===== src/rtl/alarm_pkg.sv =====
// alarm_pkg: shared state encoding, BCD time layout and time type for the alarm sequencer
package alarm_pkg;
  typedef enum logic [1:0] {
    IDLE    = 2'd0,
    ARMED   = 2'd1,
    RINGING = 2'd2,
    SNOOZE  = 2'd3
  } alarm_state_t;
  typedef logic [23:0] bcd_time_t;
  localparam int HH_HI = 20;
  localparam int HH_LO = 16;
  localparam int MM_HI = 12;
  localparam int MM_LO = 8;
  localparam int SS_HI = 4;
  localparam int SS_LO = 0;
endpackage


===== src/rtl/alarm_sequencer_btn_edge.sv =====
// btn_edge: one-bit rising-edge detector; history clears on reset
module btn_edge (
  input  logic clk,
  input  logic rst,
  input  logic d,
  output logic rise
);
  logic prev;
  always_ff @(posedge clk) prev <= rst ? 1'b0 : d;
  assign rise = d & ~prev;
endmodule


===== src/rtl/alarm_sequencer.sv =====
// alarm_sequencer: matches BCD time against the alarm set-point and sequences ring/snooze/stop
module alarm_sequencer
  import alarm_pkg::*;
#(
  parameter int RING_SECS   = 60,
  parameter int SNOOZE_SECS = 300,
  parameter int MAX_SNOOZE  = 3,
  parameter int TIMER_W     = 9
) (
  input  logic               clk,
  input  logic               rst,
  input  logic               tick,
  input  logic [23:0]        cur_time,
  input  logic [23:0]        alarm_time,
  input  logic               enable,
  input  logic               btn_snooze,
  input  logic               btn_stop,
  output logic               ring,
  output logic               blink,
  output logic [1:0]         state,
  output logic [1:0]         snooze_cnt,
  output logic [TIMER_W-1:0] remaining
);
  localparam logic [TIMER_W-1:0] RING_T   = TIMER_W'(RING_SECS);
  localparam logic [TIMER_W-1:0] SNOOZE_T = TIMER_W'(SNOOZE_SECS);
  localparam logic [1:0]         MAX_CNT  = 2'(MAX_SNOOZE);
  alarm_state_t st, n_st;
  logic [TIMER_W-1:0] n_rem;
  logic [1:0] n_cnt;
  logic n_blink, stop_e, snooze_e, match;
  bcd_time_t now_t, set_t;
  btn_edge u_stop   (.clk(clk), .rst(rst), .d(btn_stop),   .rise(stop_e));
  btn_edge u_snooze (.clk(clk), .rst(rst), .d(btn_snooze), .rise(snooze_e));
  assign now_t = cur_time;
  assign set_t = alarm_time;
  assign match = tick && (now_t == set_t);
  // Stop and timeout share one exit: back to ARMED with the event fully cleared.
  always_comb begin
    n_st    = st;
    n_rem   = remaining;
    n_cnt   = snooze_cnt;
    n_blink = blink;
    if (!enable) begin
      n_st    = IDLE;
      n_rem   = '0;
      n_cnt   = '0;
      n_blink = 1'b0;
    end else begin
      unique case (st)
        IDLE: n_st = ARMED;
        ARMED: if (match) begin
          n_st    = RINGING;
          n_rem   = RING_T;
          n_cnt   = '0;
          n_blink = 1'b0;
        end
        RINGING: begin
          if (stop_e || (tick && remaining <= 1 && !(snooze_e && snooze_cnt < MAX_CNT))) begin
            n_st    = ARMED;
            n_rem   = '0;
            n_cnt   = '0;
            n_blink = 1'b0;
          end else if (snooze_e && snooze_cnt < MAX_CNT) begin
            n_st    = SNOOZE;
            n_rem   = SNOOZE_T;
            n_cnt   = snooze_cnt + 2'd1;
            n_blink = 1'b0;
          end else if (tick) begin
            n_rem   = remaining - 1'b1;
            n_blink = ~blink;
          end
        end
        SNOOZE: begin
          if (stop_e) begin
            n_st  = ARMED;
            n_rem = '0;
            n_cnt = '0;
          end else if (tick) begin
            n_st  = remaining > 1 ? SNOOZE : RINGING;
            n_rem = remaining > 1 ? remaining - 1'b1 : RING_T;
          end
          n_blink = 1'b0;
        end
        default: n_st = IDLE;
      endcase
    end
  end
  always_ff @(posedge clk) begin
    if (rst) begin
      st         <= IDLE;
      remaining  <= '0;
      snooze_cnt <= '0;
      blink      <= 1'b0;
    end else begin
      st         <= n_st;
      remaining  <= n_rem;
      snooze_cnt <= n_cnt;
      blink      <= n_blink;
    end
  end
  assign state = st;
  assign ring  = (st == RINGING);
endmodule


===== config.mk =====
export PLATFORM = ihp-sg13g2
export DESIGN_NAME = alarm_sequencer
export DESIGN_NICKNAME = d
export VERILOG_FILES = /design/src/rtl/alarm_pkg.sv /design/src/rtl/alarm_sequencer_btn_edge.sv /design/src/rtl/alarm_sequencer.sv
export SDC_FILE = /design/constraint.sdc
export NUM_CORES = 1
export LEC_CHECK = 0
export BUFFER_PORTS_ARGS = -buffer_cell sg13g2_buf_2
export CAP_MARGIN = 20
export CORE_MARGIN = 22
export CORE_UTILIZATION = 44
export DETAILED_ROUTE_END_ITERATION = 10
export PLACE_DENSITY = 0.84
export RECOVER_POWER = 100
export SYNTH_ARGS = -nofsm -noshare
export SYNTH_HDL_FRONTEND = slang
export SYNTH_SLANG_ARGS = --single-unit

===== constraint.sdc =====
create_clock -name clk -period 1 [get_ports clk]
set_input_delay 0.05 -clock clk [delete_from_list [all_inputs] [get_ports clk]]
set_output_delay 0.05 -clock clk [all_outputs]
set_load 0.01 [all_outputs]

==> impl_metrics.yaml, run 1 <==
synthesis:
  syn-cell-area_um2: 2320
  yosys_warnings: 1
  fraction_of_synthesized_cell_area_taken_by_the_top_area_cell_type: 0.339
  synth_sequential_area_ratio: 0.339
  ys_ff_latch: 16
  synth.area.top_cells: "sg13g2_dfrbpq_1 (34%), sg13g2_xnor2_1 (8.2%), sg13g2_xor2_1 (7.5%)"
  synthDistinctLibCells: 29
  syn_avg_cell_area_um2: 14.3
  synth.largest_area_cell: "sg13g2_dfrbpq_1"
  commonest_register_cell_after_synthesis: "sg13g2_dfrbpq_1"
  gate_count_of_the_mapped_netlist: 162
floorplanning:
  chipHeight_um: 117
  core_um2: 5170
  die_w_um: 117
  boundary_pin_count: 69
  die_area_um2: 13600
  start_util: 0.448
  tapCellCount: 0
  rows: 19
placement:
  dp_worst_setup_slack_ns: -0.280
  placement.io_buffers: 68
  detailed_place_hpwl_mm: 5.69
  finalWeightedCongestion: 0.527
  post_dp_cell_area_um2: 3400
global_routing:
  grtUsageTotal: 0.0720
  antenna_violations_before_repair: 0
  gr-total-overflow: 0
  grt_pass1_vias: 1611
  maximum_number_of_pins_on_one_net_before_global_route_repair: 9
  grt_pass1_wl_mm: 10.8
routing:
  count_of_tritonroute_iterations_in_the_first_routing_pass: 4
  wire_per_inst_um: 22.7
  routed-via-count: 1653
  detailed_route_iter0_violations: 95
  routed_wirelength_mm: 6.98
  via_per_inst: 5.37
  metal4RoutedLength_um: 332
  wl_metal3_mm: 2.35
  count_of_unresolved_drc_violations_after_routing: 0
  route.antenna.remaining_nets: 0
  detail_route.wirelength.metal2_mm: 4.30
clock_tree:
  cts.clk_slew.worst_paths_ns: 0.04
  clock_sinks: 16
  clock_tree.buffer_depth: 2
  numCtsBuffers: 5
  cts.root.buffer_cell: "sg13g2_buf_4"
  ctsHtreeMaxLevel: 2
  clkLatencyLatePin_ns: 0.19
  cts_tree: "built"
worst_setup_path:
  timing_worst_setup_path_type: "flop to flop"
  worst_ep_arrival_time_ns: 1.25
  critical_path.startpoint_type: "flop"
  worstSetupEndpointType: "flop"
  worstPathMaxFanout: 5
  data_required_time_of_the_worst_path_ns: 1.08
timing:
  drv_slew: 0
  final.period_utilization: 1.18
  fanout_violations: 0
  max_slew.worst_pin.slew_ns: 0.179
  timing.final.hold_violations: 0
  finalClockSkew_ns: 0.00811
  clock.fmax_mhz: 849
  total_setup_violations_reported_at_the_end_of_the_flow: 14
  fin_ws_ns: -0.177
  final.min_clock_period_ns: 1.18
  worst_slew_margin_rel: 0.929
  setup_repair_after_global_routing_missed_its_margin: "yes"
power_and_ir_drop:
  power-per-cell-area_nw_per_um2: 404
  cellLeakagePower_nw: 117
  irDropWorstVdd_mv: 5.20
final_layout:
  finalNetCount: 361
  area_growth_pct: 57.7
  antenna_cells: 0
  layout-drive-gt1-share: 0.305
  layout.cell_area.non_filler_um2: 3650
hold_path:
  min-delay-path-class: "primary input to flop"
run_status:
  run_status: "finished with violations"
  violations: "setup timing"
job:
  drv_cap: 0
[layout by cell type, fill, tap and decap left out, types with 5 or more instances in the layout]
cell type,n
sg13g2_buf_1,67
sg13g2_nor2_1,8
sg13g2_dfrbpq_2,7
sg13g2_nand4_1,5
sg13g2_a21oi_1,10
sg13g2_xor2_1,12
sg13g2_xnor2_1,13
sg13g2_buf_4,5
sg13g2_nand2_1,10
sg13g2_or2_1,5
sg13g2_o21ai_1,14
sg13g2_nand3_1,6
sg13g2_dfrbpq_1,9
sg13g2_buf_2,59
sg13g2_a21oi_2,6
sg13g2_nor2b_1,5
sg13g2_tiehi,16
sg13g2_nor3_2,5
[cells by family after synthesis]
family	Yosys count	synth area share
xor gates and xnor gates	25	0.157
buffers and inverters	8	0.0243
and+or+nand+nor	74	0.313
muxes	1	0.00784
AOI/OAI and AO/OA	37	0.157
other	1	0.00313
DFF	16	0.339
[worst paths after layout]
kind | start | to | slack, ns | cells past startpoint
max | remaining[3] | state[1] | -0.18 | 8
max reg2reg | remaining[3] | state[1] | -0.18 | 8
min | btn_snooze | u_snooze.prev | 0.02 | 2
min reg2reg | blink | blink | 0.32 | 2
[layer usage]
| layer | vias up | track usage | share of wire |
|---|---|---|---|
| Metal4 | 0 | 0 | 0.048 |
| Metal2 | 727 | 0.218 | 0.62 |
| Metal1 | 857 | - | - |
| Metal5 | - | 0 | 0 |
| Metal3 | 69 | 0.0879 | 0.34 |
[Yosys cell counts (all sizes together), types with 3 or more instances]
master,instances
a21oi,16
dfrbpq,16
o21ai,14
xnor2,13
nand2,12
xor2,12
nor2,11
nor3,9
nand3,6
nor2b,6
inv,5
nand4,5
or2,5
a21o,4
and2,4
and3,4
nor4,4
buf,3
nand2b,3
[stage by stage]
step	setup TNS [ns]	hold slack [ns]	power (mW)	util	instances
floorplan	-0.238	0.103	0.980	-	177
global placement	-2.01	0.185	1.08	0.657	286
detailed placement	-2.61	0.188	1.09	0.657	286
CTS	-1.19	0.0134	1.48	0.707	306
global route	-2.61	0.00593	1.53	0.706	308
finish	-1.90	0.0164	1.47	0.706	308
[cell type report]
cell class	instances	area, um2
Sequential cell	16	797
Fill cell	266	1520
Multi-Input combinational cell	137	1550
Inverter	5	29.0
Timing Repair Buffer	126	1060
Clock buffer	8	94.3
Tie cell	16	116
[state kept, by name, summed over array words and instances (netlist names)]
signal / cells
blink: 1
remaining: 9
u_stop.prev: 1
u_snooze.prev: 1
state: 2
snooze_cnt: 2
[worst max-delay path, cell delays in order, from the launching register on]
cell	delay, ns
sg13g2_dfrbpq_2	0.19
sg13g2_nor3_2	0.14
sg13g2_buf_1	0.11
sg13g2_nand4_1	0.16
sg13g2_buf_1	0.12
sg13g2_nor3_2	0.09
sg13g2_nor2_2	0.11
sg13g2_o21ai_1	0.12
sg13g2_inv_1	0.04
[report_power, final]
| group | switching (mW) | internal (mW) | total, mW |
|---|---|---|---|
| Clock | 0.162 | 0.217 | 0.379 |
| Combinational | 0.0981 | 0.123 | 0.221 |
| Sequential | 0.00166 | 0.872 | 0.874 |
| Total | 0.262 | 1.21 | 1.47 |
[what timing repair did]
item / in CTS / in global routing
endpoints found under the hold margin: 2 / 0
endpoints found under the setup margin: 14 / 14
pin swaps: 15 / 10
setup buffers: 11 / 2
hold buffers: 1 / 0
gates resized for setup: 14 / 2
Note: power is estimated with default switching activity, not from simulation.
==> run 2, diff against run 1 <==
--- a/config.mk
+++ b/config.mk
@@ -7,11 +7,11 @@
 export LEC_CHECK = 0
 export BUFFER_PORTS_ARGS = -buffer_cell sg13g2_buf_2
 export CAP_MARGIN = 20
-export CORE_MARGIN = 22
 export CORE_UTILIZATION = 44
 export DETAILED_ROUTE_END_ITERATION = 10
-export PLACE_DENSITY = 0.84
+export PLACE_DENSITY = 0.83
 export RECOVER_POWER = 100
 export SYNTH_ARGS = -nofsm -noshare
 export SYNTH_HDL_FRONTEND = slang
+export SYNTH_HIERARCHICAL = 1
 export SYNTH_SLANG_ARGS = --single-unit
==> run 2 against run 1 <==
Combinational power increased by 8%; flip-flop and latch count is the same; largest cell class unchanged; the run still ends with setup timing unresolved; utilization is 0.077 points lower; register-to-register slack about the same; critical endpoint is now remaining[2]; cell count grew 4.2%; die area fell by 13%; clock-buffer cell count stayed put; sequential share of layout area shrank 0.50 points; clock power down 3%; power rose by 0.55%.
==> impl_metrics.yaml, run 2 <==
run_status:
  run_status: "finished with violations"
  violations: "setup timing"
floorplanning:
  core_um2: 5270
  boundary_pin_count: 69
  start_util: 0.457
  die_area_um2: 11900
  chipHeight_um: 109
  rows: 19
  tapCellCount: 0
  die_w_um: 109
clock_tree:
  cts_tree: "built"
  numCtsBuffers: 5
  clkLatencyLatePin_ns: 0.18
  clock_tree.buffer_depth: 2
  clock_sinks: 16
  cts.root.buffer_cell: "sg13g2_buf_4"
  ctsHtreeMaxLevel: 2
  cts.clk_slew.worst_paths_ns: 0.04
final_layout:
  largest_register_ff_count: 9
  regMostFlops: "remaining"
  antenna_cells: 0
  finalNetCount: 374
  layout.cells.most_common: "sg13g2_buf_1"
  layout_common_cells: "sg13g2_buf_1 (76), sg13g2_buf_2 (58), sg13g2_xnor2_1 (25), sg13g2_tiehi (16), sg13g2_o21ai_1 (15)"
  area_growth_pct: 54.4
  layout-drive-gt1-share: 0.277
routing:
  via_per_inst: 5.08
  count_of_unresolved_drc_violations_after_routing: 0
  routed_wirelength_mm: 6.40
  route.antenna.remaining_nets: 0
  routed-via-count: 1630
  count_of_tritonroute_iterations_in_the_first_routing_pass: 4
  wire_per_inst_um: 19.9
  detailed_route_iter0_violations: 101
global_routing:
  grt_pass1_vias: 1665
  grtUsageTotal: 0.0763
  maximum_number_of_pins_on_one_net_before_global_route_repair: 9
  groute.layer.metal3.usage: 0.124
  grt_pass1_wl_mm: 10.3
  antenna_violations_before_repair: 0
  gr-total-overflow: 0
  groute.layer.metal4.usage: 0
  gr-max-usage-layer: "Metal2"
  metal2_grt_util: 0.190
power_and_ir_drop:
  irDropWorstVdd_mv: 3.60
  totalPowerFinal_mw: 1.48
  cellLeakagePower_nw: 116
  power-per-cell-area_nw_per_um2: 398
worst_setup_path:
  critical_path.most_common_cell: "sg13g2_o21ai_1"
  cpPeakStageDelay_ns: 0.19
  timing_worst_setup_path_type: "flop to flop"
  data_required_time_of_the_worst_path_ns: 1.06
  worst_ep_arrival_time_ns: 1.25
  worstPathMaxFanout: 4
  critical_path.startpoint_type: "flop"
  cp_top_family: "simple AND/OR/NAND/NOR gates"
  path_cells: "nor4_2 -> nand3_1 -> o21ai_1 -> buf_2 -> nor2_2 -> o21ai_1 -> a21oi_2"
  crit_path_top_delay_cell: "sg13g2_dfrbpq_2"
  worstSetupEndpointType: "flop"
  critPathBufInv: 1
timing:
  finalClockSkew_ns: 0.00379
  setup_repair_after_global_routing_missed_its_margin: "yes"
  worst_slew_margin_rel: 0.927
  fanout_violations: 0
  timing.final.hold_violations: 0
  final.period_utilization: 1.19
  drv_slew: 0
  fin_ws_ns: -0.190
  max_slew.worst_pin.slew_ns: 0.183
  final.min_clock_period_ns: 1.19
  total_setup_violations_reported_at_the_end_of_the_flow: 13
  clock.fmax_mhz: 840
placement:
  finalWeightedCongestion: 0.595
  detailed_place_hpwl_mm: 5.41
  placement.io_buffers: 68
  dp_worst_setup_slack_ns: -0.211
synthesis:
  syn-cell-area_um2: 2410
  fraction_of_synthesized_cell_area_taken_by_the_top_area_cell_type: 0.325
  synth.area.top_cells: "sg13g2_dfrbpq_1 (33%), sg13g2_xnor2_1 (15%), sg13g2_a21oi_1 (6.0%)"
  gate_count_of_the_mapped_netlist: 170
  synth_common_cells: "sg13g2_xnor2_1 (25), sg13g2_a21oi_1 (16), sg13g2_dfrbpq_1 (16), sg13g2_o21ai_1 (15), sg13g2_nor2_1 (12)"
  ys_ff_latch: 16
  synth.largest_area_cell: "sg13g2_dfrbpq_1"
  commonest_register_cell_after_synthesis: "sg13g2_dfrbpq_1"
  synth_sequential_area_ratio: 0.325
  synthDistinctLibCells: 31
  syn_avg_cell_area_um2: 14.2
  yosys_warnings: 5
  yosys.cell_count.top_type: "sg13g2_xnor2_1"
hold_path:
  min-delay-path-class: "primary input to flop"
job:
  drv_cap: 0
==> run 2: cell types whose count changed in the layout (fill, tap and decap cells not counted), sizes merged, moves of 3 or more <==
cell / before / now
or2: 5 / 2
buf: 133 / 141
nand2: 12 / 9
nand3: 6 / 10
xnor2: 13 / 25
and3: 4 / 1
nand4: 5 / 10
a21oi: 16 / 19
nor3: 9 / 3
xor2: 12 / 0
and2: 4 / 7
==> run 2: kinds of logic after synthesis <==
group | synth area share
AND/OR/NAND/NOR | 0.298
AO/OA/AOI/OAI | 0.177
other | 0.00904
flip-flops | 0.325
XOR/XNOR | 0.151
buffers and inverters | 0.0324
multiplexers | 0.00753
==> run 2: worst reg2reg max path, stage delays in order, from the launching register on <==
cell and delay, ns:
sg13g2_dfrbpq_2 0.19, sg13g2_nor4_2 0.19, sg13g2_nand3_1 0.16, sg13g2_o21ai_1 0.15, sg13g2_buf_2 0.13, sg13g2_nor2_2 0.04, sg13g2_o21ai_1 0.13, sg13g2_a21oi_2 0.08
==> run 2: area by class of cell <==
cell class,instances,area (um2)
Sequential cell,16,793
Clock buffer,8,94.3
Inverter,5,27.2
Tie cell,16,116
Fill cell,285,1550
Multi-Input combinational cell,142,1570
Timing Repair Buffer,134,1120
==> run 2: per-layer routing <==
| layer | up-vias | wire (um) | part of all wire |
|---|---|---|---|
| Metal5 | - | 0 | 0 |
| Metal4 | 0 | 165 | 0.026 |
| Metal3 | 32 | 3050 | 0.48 |
| Metal2 | 699 | 3190 | 0.50 |
| Metal1 | 899 | - | - |
==> run 2: path summary, 6_finish.rpt <==
kind,cells after the start,endpoint,from,slack (ns)
setup reg to reg,7,remaining[2],remaining[7],-0.19
hold / removal,3,u_stop/prev,btn_stop,0.09
hold reg to reg,2,blink,blink,0.39
setup / recovery,7,remaining[2],remaining[7],-0.19
==> run 2: report_power, final <==
part | switching (mW) | internal [mW]
Sequential | 0.00256 | 0.871
Combinational | 0.104 | 0.136
Clock | 0.151 | 0.217
Total | 0.258 | 1.22
==> run 2: metrics by stage <==
stage                     utilization  cell area (um2)  TNS (ns)  instances  hold slack, ns
after global routing            0.705             3720     -2.63        321          0.0892
final                           0.705             3720     -1.47        321          0.0930
after detailed placement        0.669             3530     -2.02        306           0.193
after floorplan                     -             2540     -1.35        183           0.100
after global placement          0.669             3530     -1.53        306           0.191
after CTS                       0.704             3710     -1.36        321          0.0883
==> run 2: repair_timing <==
| item | 4_1_cts | 5_1_grt |
|---|---|---|
| hold buffers | 1 | 0 |
| endpoints found under the setup margin | 13 | 14 |
| setup buffers | 6 | 0 |
| gates resized for setup | 6 | 7 |
| hold endpoints to repair | 1 | 0 |
| pin swaps | 11 | 14 |
==> run 3, diff against run 2 <==
--- a/config.mk
+++ b/config.mk
@@ -7,9 +7,11 @@
 export LEC_CHECK = 0
 export BUFFER_PORTS_ARGS = -buffer_cell sg13g2_buf_2
 export CAP_MARGIN = 20
-export CORE_UTILIZATION = 44
+export CELL_PAD_IN_SITES_DETAIL_PLACEMENT = 1
+export CELL_PAD_IN_SITES_GLOBAL_PLACEMENT = 2
+export CORE_UTILIZATION = 26
 export DETAILED_ROUTE_END_ITERATION = 10
-export PLACE_DENSITY = 0.83
+export PLACE_DENSITY = 0.84
 export RECOVER_POWER = 100
 export SYNTH_ARGS = -nofsm -noshare
 export SYNTH_HDL_FRONTEND = slang
==> run 3 against run 2 <==
The run still ends with setup timing unresolved; non-clock buffer count increased by 4; routed wire length increased by 19%; sequential share of layout area shrank 0.27 points; sequential power hardly changed; maximum frequency up 0.89%; first-iteration DRC count fell by 50%.
==> impl_metrics.yaml, run 3 (synthesis results as in run 2) <==
power_and_ir_drop:
  cellLeakagePower_nw: 314
  power-per-cell-area_nw_per_um2: 397
  irDropWorstVdd_mv: 2.58
  totalPowerFinal_mw: 1.50
clock_tree:
  cts_tree: "built"
  clock_sinks: 16
  ctsHtreeMaxLevel: 2
  clock_tree.buffer_depth: 2
  clkLatencyLatePin_ns: 0.19
  numCtsBuffers: 5
  cts.root.buffer_cell: "sg13g2_buf_4"
  cts.clk_slew.worst_paths_ns: 0.04
timing:
  fanout_violations: 0
  clock.fmax_mhz: 848
  finalClockSkew_ns: 0.00623
  fin_ws_ns: -0.179
  setup_repair_after_global_routing_missed_its_margin: "yes"
  worst_slew_margin_rel: 0.927
  drv_slew: 0
  timing.final.hold_violations: 0
  max_slew.worst_pin.slew_ns: 0.183
  total_setup_violations_reported_at_the_end_of_the_flow: 14
  final_layout_setup_total_negative_slack_ns: -1.72
  final.min_clock_period_ns: 1.18
  final.period_utilization: 1.18
final_layout:
  regMostFlops: "remaining"
  multi_input_area_um2: 1570
  area_growth_pct: 56.7
  layout_common_cells: "sg13g2_buf_1 (73), sg13g2_buf_2 (63), sg13g2_xnor2_1 (25), sg13g2_tiehi (16), sg13g2_o21ai_1 (15)"
  fillers: 715
  layout.cells.most_common: "sg13g2_buf_1"
  antenna_cells: 0
  finalNetCount: 378
  largest_register_ff_count: 9
  layout-drive-gt1-share: 0.302
  regArea_um2: 795
  layout.cell_area.non_filler_um2: 3780
floorplanning:
  tapCellCount: 0
  die_area_um2: 17200
  core_um2: 9070
  start_util: 0.266
  rows: 25
  boundary_pin_count: 69
  die_w_um: 131
  chipHeight_um: 131
global_routing:
  grt_pass1_wl_mm: 11.6
  antenna_violations_before_repair: 0
  grt_pass1_vias: 1836
  gr-total-overflow: 0
  maximum_number_of_pins_on_one_net_before_global_route_repair: 9
  grtUsageTotal: 0.0604
placement:
  post_dp_cell_area_um2: 3540
  placement.io_buffers: 68
  finalWeightedCongestion: 0.594
  detailed_place_hpwl_mm: 6.37
routing:
  routed-via-count: 1647
  wl_metal3_mm: 3.53
  count_of_tritonroute_iterations_in_the_first_routing_pass: 4
  routed_wirelength_mm: 7.60
  metal4RoutedLength_um: 116
  route.antenna.remaining_nets: 0
  routed.top_layer: "Metal5"
  via_per_inst: 5.07
  detailed_route_iter0_violations: 51
  detail_route.wirelength.metal2_mm: 3.94
  count_of_unresolved_drc_violations_after_routing: 0
  wire_per_inst_um: 23.4
hold_path:
  min-delay-start: "btn_snooze"
  min-delay-path-class: "primary input to flop"
  worstHoldEndpoint: "u_snooze/prev"
  hold_path_depth: 2
worst_setup_path:
  data_required_time_of_the_worst_path_ns: 1.07
  critical_path.startpoint_type: "flop"
  timing_worst_setup_path_type: "flop to flop"
  timing.reg2reg.setup_slack_ns: -0.18
  worstPathMaxFanout: 6
  worst_ep_arrival_time_ns: 1.25
  worst_r2r_start: "remaining[8]"
  r2r_cells: 7
  worstSetupEndpointType: "flop"
  worst_r2r_endpoint: "remaining[2]"
run_status:
  violations: "setup timing"
  run_status: "finished with violations"
job:
  drv_cap: 0
run 3: metal layers:
layer,up-vias,global-route usage
Metal3,20,0.0995
Metal2,721,0.148
Metal1,904,-
Metal4,2,0
Metal5,-,0
run 3: worst max path at each step:
stage	startpoint	to	slack (ns)
after floorplan	remaining[2]	remaining[2]	-0.27
after global placement	remaining[8]	remaining[2]	-0.14
after CTS	remaining[6]	remaining[2]	-0.14
after global routing	remaining[8]	remaining[2]	-0.24
final	remaining[8]	remaining[2]	-0.18
after detailed placement	alarm_time[5]	remaining[2]	-0.17
run 3: cell type report:
class	instances	area share
tie cells	16	0.0308
inverters	5	0.00721
clock buffers	8	0.0250
multi-input cells	142	0.416
repair buffers	138	0.310
flip-flops and latches	16	0.210
run 3: critical path, cell delays in order, from the launching register on:
cell and delay, ns:
sg13g2_dfrbpq_2 0.19, sg13g2_nor4_2 0.18, sg13g2_nand3_1 0.18, sg13g2_o21ai_1 0.12
sg13g2_buf_2 0.12, sg13g2_nand2b_1 0.09, sg13g2_a21o_1 0.12, sg13g2_a21oi_2 0.06
run 3: what timing repair did:
item                                    4_1_cts  5_1_grt
endpoints found under the hold margin         2        0
pin swaps                                     9        6
setup buffers                                11        3
endpoints found under the setup margin       12       14
hold buffers                                  1        0
gates resized for setup                       6       13
run 3: where the power goes:
| part | switching, mW | total (mW) | internal, mW |
|---|---|---|---|
| registers | 0.00299 | 0.874 | 0.871 |
| clock network | 0.170 | 0.387 | 0.217 |
| logic | 0.106 | 0.237 | 0.131 |
run 3: per-stage QoR:
stage               hold slack (ns)  instances  setup WS (ns)   util
finish                       0.0296        325         -0.179  0.416
floorplan                     0.100        183         -0.271      -
CTS                          0.0230        322         -0.144  0.412
detailed placement            0.194        304         -0.173  0.391
global route                 0.0165        325         -0.244  0.416
global placement              0.193        304         -0.140  0.391
